===== config.mk =====
export PLATFORM = ihp-sg13g2
export DESIGN_NAME = vend_dispatch_ctrl
export DESIGN_NICKNAME = d
export VERILOG_FILES = /design/src/rtl/vend_dispatch_ctrl.sv
export SDC_FILE = /design/constraint.sdc
export NUM_CORES = 1
export LEC_CHECK = 0
export BUFFER_PORTS_ARGS = -buffer_cell sg13g2_buf_2
export CORE_AREA = 35 35 110 113
export CTS_CLUSTER_DIAMETER = 40
export DETAILED_ROUTE_END_ITERATION = 10
export DIE_AREA = 0 0 145 148
export GPL_TIMING_DRIVEN = 0
export PLACE_DENSITY_LB_ADDON = 0.12
export SLEW_MARGIN = 20
export SYNTH_ARGS = -nofsm -noshare
export SYNTH_HDL_FRONTEND = slang
export SYNTH_SLANG_ARGS = --single-unit

===== constraint.sdc =====
create_clock -name clk -period 3.75 [get_ports clk]
set_clock_uncertainty 0.05 [all_clocks]
set_input_delay 0.1875 -clock clk [delete_from_list [all_inputs] [get_ports clk]]
set_output_delay 0.1875 -clock clk [all_outputs]
set_load 0.03 [all_outputs]

===== src/rtl/vend_dispatch_ctrl.sv =====
// vend_dispatch_ctrl: arbitrates buy requests, sequences dispense/change/credit-clear handshakes, tracks stock
// Ports:
//   clk, reset_n          clock (rising edge), asynchronous active-low reset
//   credit                accumulated credit from the coin FSM
//   buy_a, buy_b          buy requests, only honoured in IDLE
//   refill                reload both stock counters (IDLE, no grant that cycle)
//   motor_done            dispenser finished the current item
//   change_ack            change dispenser accepted change_amt
//   motor_a, motor_b      dispenser drive levels
//   change_req/change_amt change payout handshake, amount stable while requested
//   credit_clr            one-cycle pulse telling the coin FSM to clear credit
//   busy, sold_out_a/b, stock_a/b, fault, last_grant  status
module vend_dispatch_ctrl #(
  parameter int CW         = 4,
  parameter int PRICE_A    = 2,
  parameter int PRICE_B    = 3,
  parameter int STOCK_W    = 4,
  parameter int STOCK_INIT = 8,
  parameter int TIMEOUT    = 16
) (
  input  logic               clk,
  input  logic               reset_n,
  input  logic [CW-1:0]      credit,
  input  logic               buy_a,
  input  logic               buy_b,
  input  logic               refill,
  input  logic               motor_done,
  input  logic               change_ack,
  output logic               motor_a,
  output logic               motor_b,
  output logic               change_req,
  output logic [CW-1:0]      change_amt,
  output logic               credit_clr,
  output logic               busy,
  output logic               sold_out_a,
  output logic               sold_out_b,
  output logic [STOCK_W-1:0] stock_a,
  output logic [STOCK_W-1:0] stock_b,
  output logic               fault,
  output logic               last_grant
);
  localparam int TW = $clog2(TIMEOUT + 1);
  typedef enum logic [2:0] {IDLE, DISPENSE, CHANGE, CLEAR, FAULT} state_t;
  state_t state_q, state_d;
  logic prod_q, prod_d, last_q, last_d, fault_q, fault_d;
  logic [CW-1:0] chg_q, chg_d;
  logic [TW-1:0] timer_q, timer_d;
  logic [STOCK_W-1:0] stock_a_q, stock_a_d, stock_b_q, stock_b_d;
  logic motor_a_q, motor_b_q, change_req_q, clr_q;
  logic elig_a, elig_b, gsel;
  assign elig_a = buy_a && credit >= CW'(PRICE_A) && stock_a_q != '0;
  assign elig_b = buy_b && credit >= CW'(PRICE_B) && stock_b_q != '0;
  // gsel: 1 selects B; on a tie the product not served last wins
  assign gsel = (elig_a && elig_b) ? !last_q : elig_b;
  always_comb begin
    state_d   = state_q;
    prod_d    = prod_q;
    chg_d     = chg_q;
    timer_d   = timer_q;
    stock_a_d = stock_a_q;
    stock_b_d = stock_b_q;
    last_d    = last_q;
    fault_d   = fault_q;
    case (state_q)
      IDLE: begin
        if (elig_a || elig_b) begin
          state_d = DISPENSE;
          prod_d  = gsel;
          chg_d   = credit - (gsel ? CW'(PRICE_B) : CW'(PRICE_A));
          timer_d = '0;
        end else if (refill) begin
          stock_a_d = STOCK_W'(STOCK_INIT);
          stock_b_d = STOCK_W'(STOCK_INIT);
        end
      end
      DISPENSE: begin
        // motor_done on the last allowed cycle still counts as a successful vend
        if (motor_done) begin
          state_d   = chg_q != '0 ? CHANGE : CLEAR;
          last_d    = prod_q;
          stock_a_d = prod_q ? stock_a_q : stock_a_q - STOCK_W'(1);
          stock_b_d = prod_q ? stock_b_q - STOCK_W'(1) : stock_b_q;
        end else if (timer_q == TW'(TIMEOUT - 1)) begin
          state_d = FAULT;
          fault_d = 1'b1;
        end else begin
          timer_d = timer_q + TW'(1);
        end
      end
      CHANGE:  state_d = change_ack ? CLEAR : CHANGE;
      CLEAR:   state_d = IDLE;
      default: state_d = FAULT;
    endcase
  end
  // handshake outputs are flopped from the next state so they are glitch-free Moore levels
  always_ff @(posedge clk or negedge reset_n) begin
    if (!reset_n) begin
      state_q      <= IDLE;
      prod_q       <= 1'b0;
      chg_q        <= '0;
      timer_q      <= '0;
      stock_a_q    <= STOCK_W'(STOCK_INIT);
      stock_b_q    <= STOCK_W'(STOCK_INIT);
      last_q       <= 1'b1;
      fault_q      <= 1'b0;
      motor_a_q    <= 1'b0;
      motor_b_q    <= 1'b0;
      change_req_q <= 1'b0;
      clr_q        <= 1'b0;
    end else begin
      state_q      <= state_d;
      prod_q       <= prod_d;
      chg_q        <= chg_d;
      timer_q      <= timer_d;
      stock_a_q    <= stock_a_d;
      stock_b_q    <= stock_b_d;
      last_q       <= last_d;
      fault_q      <= fault_d;
      motor_a_q    <= state_d == DISPENSE && !prod_d;
      motor_b_q    <= state_d == DISPENSE && prod_d;
      change_req_q <= state_d == CHANGE;
      clr_q        <= state_d == CLEAR;
    end
  end
  assign motor_a    = motor_a_q;
  assign motor_b    = motor_b_q;
  assign change_req = change_req_q;
  assign change_amt = chg_q;
  assign credit_clr = clr_q;
  assign busy       = state_q != IDLE;
  assign sold_out_a = stock_a_q == '0;
  assign sold_out_b = stock_b_q == '0;
  assign stock_a    = stock_a_q;
  assign stock_b    = stock_b_q;
  assign fault      = fault_q;
  assign last_grant = last_q;
endmodule


==> results of run 1 <==
==> cell usage in the layout, fill, tap and decap left out, drive strengths merged, types with 3 or more instances in the layout <==
cell type  netlist  routed
nand3            5       5
a21oi            3       3
a21o             9       9
inv             18      19
dfrbpq          27      27
and2             6       6
nand2b           4       4
mux2             3       3
nor3             5       5
o21ai           22      22
nor2            12      12
buf              2      44
nor2b            4       4
nand2           15      15
a22oi            3       3
==> where the power goes <==
group | switching (mW) | internal (mW) | total, mW
Clock | 0.0590 | 0.0501 | 0.109
Sequential | 0.0593 | 0.530 | 0.590
Combinational | 0.245 | 0.162 | 0.407
Total | 0.363 | 0.743 | 1.11
==> cells in the mapped netlist, drive strengths merged <==
cell type and n:
nand2b 4, nor3 5, dfrbpq 27, nand2 15
or2 1, inv 18, xor2 1, o21ai 22
nor2b 4, nor2 12, nand3b 1, nand3 5
or4 1, xnor2 2, and4 1, mux2 3
a21oi 3, nor4 2, and2 6, a221oi 2
a21o 9, buf 2, a22oi 3
==> tightest hold or removal path, delay by kind of cell <==
family | cells | cell delay (ns)
compound gates | 1 | 0.05
buf+inv | 1 | 0.07
simple gates | 1 | 0.04
==> routing by layer <==
layer   part of all wire (%)  up-vias
Metal5                     0        -
Metal1                     -      608
Metal3                    42       12
Metal2                    58      481
Metal4                  0.67        0
==> flip-flops by register name (all words and copies together), names as in the netlist <==
signal,count
state_q,3
prod_q,1
change_req,1
fault,1
change_amt,4
stock_a,4
timer_q,5
credit_clr,1
motor_a,1
stock_b,4
last_grant,1
motor_b,1
==> logic make-up after synthesis <==
family / after synthesis / share of synthesized area (%)
AO/OA/AOI/OAI: 39 / 16.4
AND/OR/NAND/NOR: 57 / 20.4
buffers and inverters: 20 / 5.18
XOR/XNOR: 3 / 1.78
flip-flops: 27 / 54.0
multiplexers: 3 / 2.29
==> worst paths after layout <==
kind	start	to	slack (ns)	cells past startpoint
max	stock_b[0]	credit_clr	2.27	8
min	credit[0]	change_amt[0]	0.14	3
max reg2reg	stock_b[0]	credit_clr	2.27	8
min reg2reg	timer_q[4]	timer_q[4]	0.24	2
max in group asynchronous	reset_n	last_grant	3.13	3
min in group asynchronous	reset_n	state_q[0]	0.40	3
==> cell type report <==
| type | instances | area [um^2] |
|---|---|---|
| Buffer | 2 | 29.0 |
| Multi-Input combinational cell | 102 | 1000 |
| Fill cell | 330 | 2520 |
| Clock inverter | 1 | 5.44 |
| Inverter | 18 | 98.0 |
| Timing Repair Buffer | 37 | 325 |
| Clock buffer | 5 | 72.6 |
| Sequential cell | 27 | 1320 |
==> results.cfg, run 1 <==
[grt]
grt_first_pass_wirelength_um = 7640
grt_use_total_pct = 3.16
gr-usage-metal2_pct = 8.01
grt_pass1_vias = 1150
use_metal4_pct = 0
grt_busiest_layer = Metal2
antenna_found_initial = 0
grt_max_degree = 9
gr-usage-metal3_pct = 4.98
overflow = 0

[power_and_ir_drop]
ir_drop_mv = 4.18
leakage_nw = 169
powerDensity_mw_per_mm2 = 388
p_total_mw = 1.11

[routing]
drt_iter0_drc = 49
viasPerCell = 5.73
wl_metal3_um = 2070
routedWlPerCell_um = 25.8
drt-metal2-wl_um = 2850
vias = 1101
drt_wl_total_um = 4950
ant_nets = 0
first_pass_iters = 4
drc = 0
wl_metal4_um = 33

[synthesis]
yosys_warnings = 1
netlist_top_cells_area = dfrbpq_1 54%, o21ai_1 8.1%, a21o_1 4.7%, nand2_1 4.4%, inv_1 4.0%
synth_top_cell_by_area = dfrbpq_1
syn_inst = 149
netlist.area_leader.share_pct = 54.0
ys_types = 26
ys_seq_area_share_pct = 54.0
ys_ff_latch = 27
synth_area_mm2 = 0.00245
avgSynthCellArea_um2 = 16.5
synth_fp_nets = 160

[die]
coreArea_mm2 = 0.00538
initial_core_util_pct = 45.6
rows = 19
dieArea_mm2 = 0.0215
die_h_um = 148
ios = 32
dieWidth_um = 145
taps = 0

[placement]
gp_congestion = 0.501
place_hpwl_um = 4070
pre_cts_ws_ns = 2.29
numPortBuffers = 31
numPlacedInstances = 186
place_area_mm2 = 0.00278

[clock_tree]
cts_buffers = 5
clk_pin_slew_ns = 0.05
cts.path.max_buffers = 2
ctsResizeCount = 0
cts-htree-levels = 2
cts.sinks = 27
root_buffer = buf_4
cts_tree = built
clk_latency_ns = 0.20
postCtsSetupRepairBufs = 0
cts_hold_buf = 0

[cells_and_area]
syn2layout_area_growth_pct = 16.4
fin_util_pct = 53.1
fin_cells = 192
layout-drive-gt1-share_pct = 21.9
num_antenna_cells = 0
finish.net_count = 204
final_cell_area_mm2 = 0.00285

[setup_path]
path_max_fanout = 8
path_buf_inv = 2
cp-start-kind = flip-flop
required_ns = 3.78
path_cells = nor3_2 > a221oi_1 > o21ai_1 > buf_4 > buf_1 > and2_1 > o21ai_1 > and2_1
path_delay_family = simple AND/OR/NAND/NOR gates
cp_slowest_cell = dfrbpq_1
end_kind = flip-flop
cp_slowest_stage_delay_ns = 0.23
critical_path_class = reg -> reg
crit_arrival_ns = 1.51

[timing]
maxSlewHeadroom_pct = 89.8
fin_crit_ns = 1.48
period_share_pct = 39.4
worst_slack_ns = 2.27
tightest_slew_ns = 0.255
rsz0062_at_grt = false
fin_hold_ws_ns = 0.142
slew_violations = 0
setup-tns-final_ns = 0
drv_fanout = 0
setup_viol = 0
hold_viol = 0
fmax_mhz = 676

[hold_path]
holdCritPathClass = in -> reg

[run_status]
status = complete, no violations

[job]
drv_cap = 0
(Power assumes the default switching activity.)
==> inputs of run 2 (changes only) <==
Settings changed: ABC_AREA set to 1, CORE_AREA 35 35 110 113 to 35 35 112 115, DIE_AREA 0 0 145 148 to 0 0 147 150.
Clock period 3.75 ns to 1.41 ns, I/O delays scaled along.
==> results.cfg, run 2 <==
[die]
taps = 0
rows = 20
dieArea_mm2 = 0.0221
die_h_um = 150
initial_core_util_pct = 44.2
dieWidth_um = 147
coreArea_mm2 = 0.00581
ios = 32

[timing]
fin_hold_ws_ns = 0.0161
drv_fanout = 0
fin_crit_ns = 1.31
slew_violations = 0
hold_viol = 0
maxSlewHeadroom_pct = 90.5
fmax_mhz = 761
period_share_pct = 93.3
tightest_slew_ns = 0.237
setup_viol = 0

[setup_path]
critical_path_class = reg -> reg
cp_slowest_cell = dfrbpq_2
path_cells = nor2_2 > nand3_1 > nand2_1 > nand2_2 > nand2_2 > nand3_1 > buf_4 > buf_2 > nand2_2 > buf_1 > nor2b_1
cp-start-kind = flip-flop
rr_startpoint = stock_a[1]
path_buf_inv = 3
required_ns = 1.45
timing.rr.end = motor_b
path_max_fanout = 8
path_delay_family = simple AND/OR/NAND/NOR gates
r2r_slack_ns = 0.1
end_kind = flip-flop
crit_arrival_ns = 1.35
r2r_cells = 11
cp_slowest_stage_delay_ns = 0.20
path_common_cell = nand2_2

[synthesis]
synth_area_mm2 = 0.00256
ys_types = 22
avgSynthCellArea_um2 = 14.2
yosys_warnings = 1
ys_seq_area_share_pct = 51.6
netlist.area_leader.share_pct = 51.6
netlist_top_cells_area = dfrbpq_1 52%, nand2_1 10%, inv_1 6.2%, o21ai_1 5.0%, nor2_1 4.8%
synth_commonest_cells = 37 x nand2_1, 29 x inv_1, 27 x dfrbpq_1
synth_top_cell_by_area = dfrbpq_1
synth_fp_nets = 191
syn_inst = 180
yosys_most_used_dff = dfrbpq_1
post-synth-top-count-cell = nand2_1
ys_ff_latch = 27

[cells_and_area]
layout-drive-gt1-share_pct = 24.8
syn2layout_area_growth_pct = 18.0
final_cell_mix = 37 x nand2_1, 32 x buf_2, 30 x inv_1
layout_commonest_cell = nand2_1
fin_util_pct = 52.1
largest_register_ffs = 5
finish.net_count = 242
nFillCells = 359
num_antenna_cells = 0
seq_area_mm2 = 0.00133
regMostFlops = timer_q
multi_input_area_mm2 = 0.00105

[clock_tree]
cts_tree = built
clk_pin_slew_ns = 0.05
cts.sinks = 27
cts_buffers = 5
root_buffer = buf_4
clk_latency_ns = 0.20
cts-htree-levels = 2
cts.path.max_buffers = 2

[routing]
viasPerCell = 5.34
drt_wl_total_um = 5290
first_pass_iters = 4
drc = 0
drt_iter0_drc = 50
ant_nets = 0
routedWlPerCell_um = 23.0
vias = 1228

[hold_path]
holdPathStages = 3
holdCritPathClass = in -> reg
min-delay-start = credit[3]
whs_endpoint = change_amt[3]

[grt]
antenna_found_initial = 0
grt_use_total_pct = 3.29
grt_first_pass_wirelength_um = 8010
grt_max_degree = 9
grt_pass1_vias = 1256
overflow = 0

[job]
drv_cap = 0

[power_and_ir_drop]
ir_drop_mv = 2.14
seq_power_share_pct = 75.0
switchingPower_mw = 0.188
p_clk_share_pct = 21.6
powerDensity_mw_per_mm2 = 447
leakage_nw = 184
intPower_mw = 1.16
pwr-share-comb_pct = 3.4
swShare_pct = 13.9

[placement]
gp_congestion = 0.496
numPortBuffers = 31
place_hpwl_um = 4280

[run_status]
status = complete, no violations
[run 2: worst max path at each step]
stage | cells past startpoint | start | end | slack, ns
CTS | 11 | stock_a[0] | timer_q[2] | 0.02
global placement | 10 | stock_a[0] | timer_q[4] | 0.21
floorplan | 10 | stock_b[0] | change_amt[2] | 0.14
detailed placement | 11 | stock_a[0] | timer_q[2] | 0.04
finish | 11 | stock_a[1] | motor_b | 0.1
global route | 12 | timer_q[1] | timer_q[2] | -0.01
[run 2: cell families (layout without fill, tap and decap cells)]
logic type | count (synthesis) | after routing | synth area share (%)
flip-flops | 27 | 27 | 51.6
XOR/XNOR | 2 | 2 | 1.13
buffers and inverters | 32 | 82 | 7.29
AO/OA/AOI/OAI | 26 | 26 | 9.41
AND/OR/NAND/NOR | 93 | 93 | 30.6
[run 2: per-stage QoR]
step,worst slack (ns),instances,area [um^2],power (mW),TNS (ns)
detailed placement,0.0353,217,2890,1.07,0
finish,0.0951,230,3030,1.35,0
floorplan,0.138,180,2560,1.04,0
CTS,0.0162,223,2970,1.36,0
global placement,0.207,211,2840,1.07,0
global route,-0.0109,230,3030,1.39,-0.0189
[run 2: worst reg2reg max path: stages (launching register included)]
cell      delay [ns]
dfrbpq_2        0.20
nor2_2          0.09
nand3_1         0.16
nand2_1         0.08
nand2_2         0.06
nand2_2         0.08
nand3_1         0.09
buf_4           0.09
buf_2           0.11
nand2_2         0.09
buf_1           0.09
nor2b_1         0.03
[run 2: power groups by stage]
stage | registers (mW) | logic (mW) | clock network, mW
4_1_cts | 1.01 | 0.0457 | 0.304
5_1_grt | 1.01 | 0.0505 | 0.331
3_5_place_dp | 1.03 | 0.0455 | 0
6_report | 1.01 | 0.0455 | 0.292
3_3_place_gp | 1.03 | 0.0408 | 0
2_1_floorplan | 1.03 | 0.0171 | 0
[run 2: area by class of cell]
class | instances | share of cell area (%)
buffer | 1 | 0.480
clock inverter | 1 | 0.180
timing repair buffer | 44 | 12.5
inverter | 31 | 5.70
sequential | 27 | 43.9
multi-input combinational | 121 | 34.8
clock buffer | 5 | 2.40
[run 2: timing repair]
| item | 4_1_cts | 5_1_grt |
|---|---|---|
| hold buffers | 0 | 0 |
| resized for setup | 0 | 5 |
| setup endpoints to repair | 0 | 7 |
| setup buffers | 0 | 7 |
[run 2: routing by layer]
layer | global-route usage [%] | vias up | wire length, um
Metal5 | 0 | - | 0
Metal3 | 5.57 | 20 | 2300
Metal2 | 7.85 | 519 | 2900
Metal1 | - | 689 | -
Metal4 | 0 | 0 | 85
==> inputs of run 3 (changes only) <==
Settings changed: CELL_PAD_IN_SITES_DETAIL_PLACEMENT set to 1, CELL_PAD_IN_SITES_GLOBAL_PLACEMENT set to 1, CORE_AREA 35 35 112 115 to 35 35 115 118, DIE_AREA 0 0 147 150 to 0 0 150 153.
==> results.cfg, run 3 (synthesis results as in run 2) <==
[power_and_ir_drop]
powerDensity_mw_per_mm2 = 443
leakage_nw = 192
ir_drop_mv = 6.67

[timing]
hold_viol = 0
setup_viol = 0
fin_hold_ws_ns = 0.00749
tightest_slew_ns = 0.231
maxSlewHeadroom_pct = 90.8
fmax_mhz = 789
fin_crit_ns = 1.27
slew_violations = 0
drv_fanout = 0
period_share_pct = 89.9

[setup_path]
rr_startpoint = timer_q[1]
path_max_fanout = 8
r2r_slack_ns = 0.14
crit_arrival_ns = 1.30
required_ns = 1.44
cp-start-kind = flip-flop
timing.rr.end = timer_q[0]
critical_path_class = reg -> reg
end_kind = flip-flop
r2r_cells = 12

[routing]
wl_metal4_um = 28
drt_iter0_drc = 48
viasPerCell = 5.27
drt_wl_total_um = 5520
ant_nets = 0
drt-metal2-wl_um = 3370
drc = 0
top_layer_used = Metal4
routedWlPerCell_um = 23.8
vias = 1222
first_pass_iters = 4
wl_metal3_um = 2120

[placement]
numPortBuffers = 31
place_hpwl_um = 4570
place_area_mm2 = 0.00288
gp_congestion = 0.496

[die]
coreArea_mm2 = 0.00633
ios = 32
taps = 0
die_h_um = 153
rows = 21
initial_core_util_pct = 40.5
dieArea_mm2 = 0.0230
dieWidth_um = 150

[job]
drv_cap = 0

[cells_and_area]
layout-drive-gt1-share_pct = 24.6
final_cell_mix = 37 x nand2_1, 32 x buf_2, 30 x inv_1
regMostFlops = timer_q
nFillCells = 480
final_cell_area_mm2 = 0.00304
num_antenna_cells = 0
largest_register_ffs = 5
layout_commonest_cell = nand2_1
finish.net_count = 244
syn2layout_area_growth_pct = 18.6

[clock_tree]
cts-htree-levels = 2
clk_latency_ns = 0.19
cts.path.max_buffers = 2
cts_hold_buf = 0
cts_buffers = 5
cts_tree = built
root_buffer = buf_4
clk_pin_slew_ns = 0.05
cts.sinks = 27

[hold_path]
holdCritPathClass = in -> reg
holdPathStages = 3
min-delay-start = credit[3]
whs_endpoint = change_amt[3]

[grt]
grt_max_degree = 9
grt_first_pass_wirelength_um = 8420
grt_use_total_pct = 3.26
antenna_found_initial = 0
grt_pass1_vias = 1311
overflow = 0

[run_status]
status = complete, no violations
-- run 3: where the power goes --
| group | internal [mW] | switching [mW] |
|---|---|---|
| clock | 0.133 | 0.155 |
| combinational | 0.0174 | 0.0268 |
| sequential | 1.01 | 0.00175 |
| total | 1.16 | 0.183 |
-- run 3: routing by layer --
layer	track usage, %	vias to the layer above
Metal5	0	-
Metal4	0	0
Metal3	4.90	6
Metal2	8.48	520
Metal1	-	696
-- run 3: how the worst max path moves through the flow --
stage	start	to	slack [ns]	depth (start not counted)
2_1_floorplan	stock_b[0]	change_amt[2]	0.14	10
3_3_place_gp	stock_a[0]	timer_q[0]	0.18	10
3_5_place_dp	stock_a[1]	timer_q[0]	-0.02	11
4_1_cts	stock_a[1]	timer_q[0]	0.0005	11
5_1_grt	timer_q[0]	timer_q[4]	-0.001	12
6_report	timer_q[1]	timer_q[0]	0.14	12
-- run 3: worst max-delay path, cell delays in order, from the launching register on --
cell,delay [ns]
dfrbpq_2,0.21
nand3_1,0.12
nor2b_2,0.10
nand2_2,0.08
nand2_1,0.04
nand2_1,0.06
nand2_1,0.04
nand3_1,0.07
buf_4,0.09
buf_2,0.11
nand2_2,0.08
nand2_1,0.07
nand2_1,0.03
-- run 3: final cells by class --
class | instances | area, um^2 | area share (%)
buffer | 1 | 14.5 | 0.477
sequential | 27 | 1330 | 43.7
clock buffer | 5 | 72.6 | 2.39
multi-input combinational | 121 | 1050 | 34.7
inverter | 31 | 172 | 5.67
clock inverter | 1 | 5.44 | 0.179
timing repair buffer | 46 | 392 | 12.9
-- run 3: through the flow --
stage               utilization (%)  TNS (ns)  power [mW]  std cells  setup slack, ns
finish                         48.1         0        1.35        232            0.142
global route                   48.1  -0.00126        1.39        232         -0.00126
CTS                            46.9         0        1.36        223         0.000532
detailed placement             45.6   -0.0651        1.07        216          -0.0211
global placement               45.0         0        1.07        211            0.184
floorplan                         -         0        1.04        180            0.138
-- run 3: what timing repair did --
item,CTS,global route
resized for setup,0,5
pin swaps,1,3
setup endpoints to repair,5,8
hold endpoints to repair,0,0
setup buffers,1,9
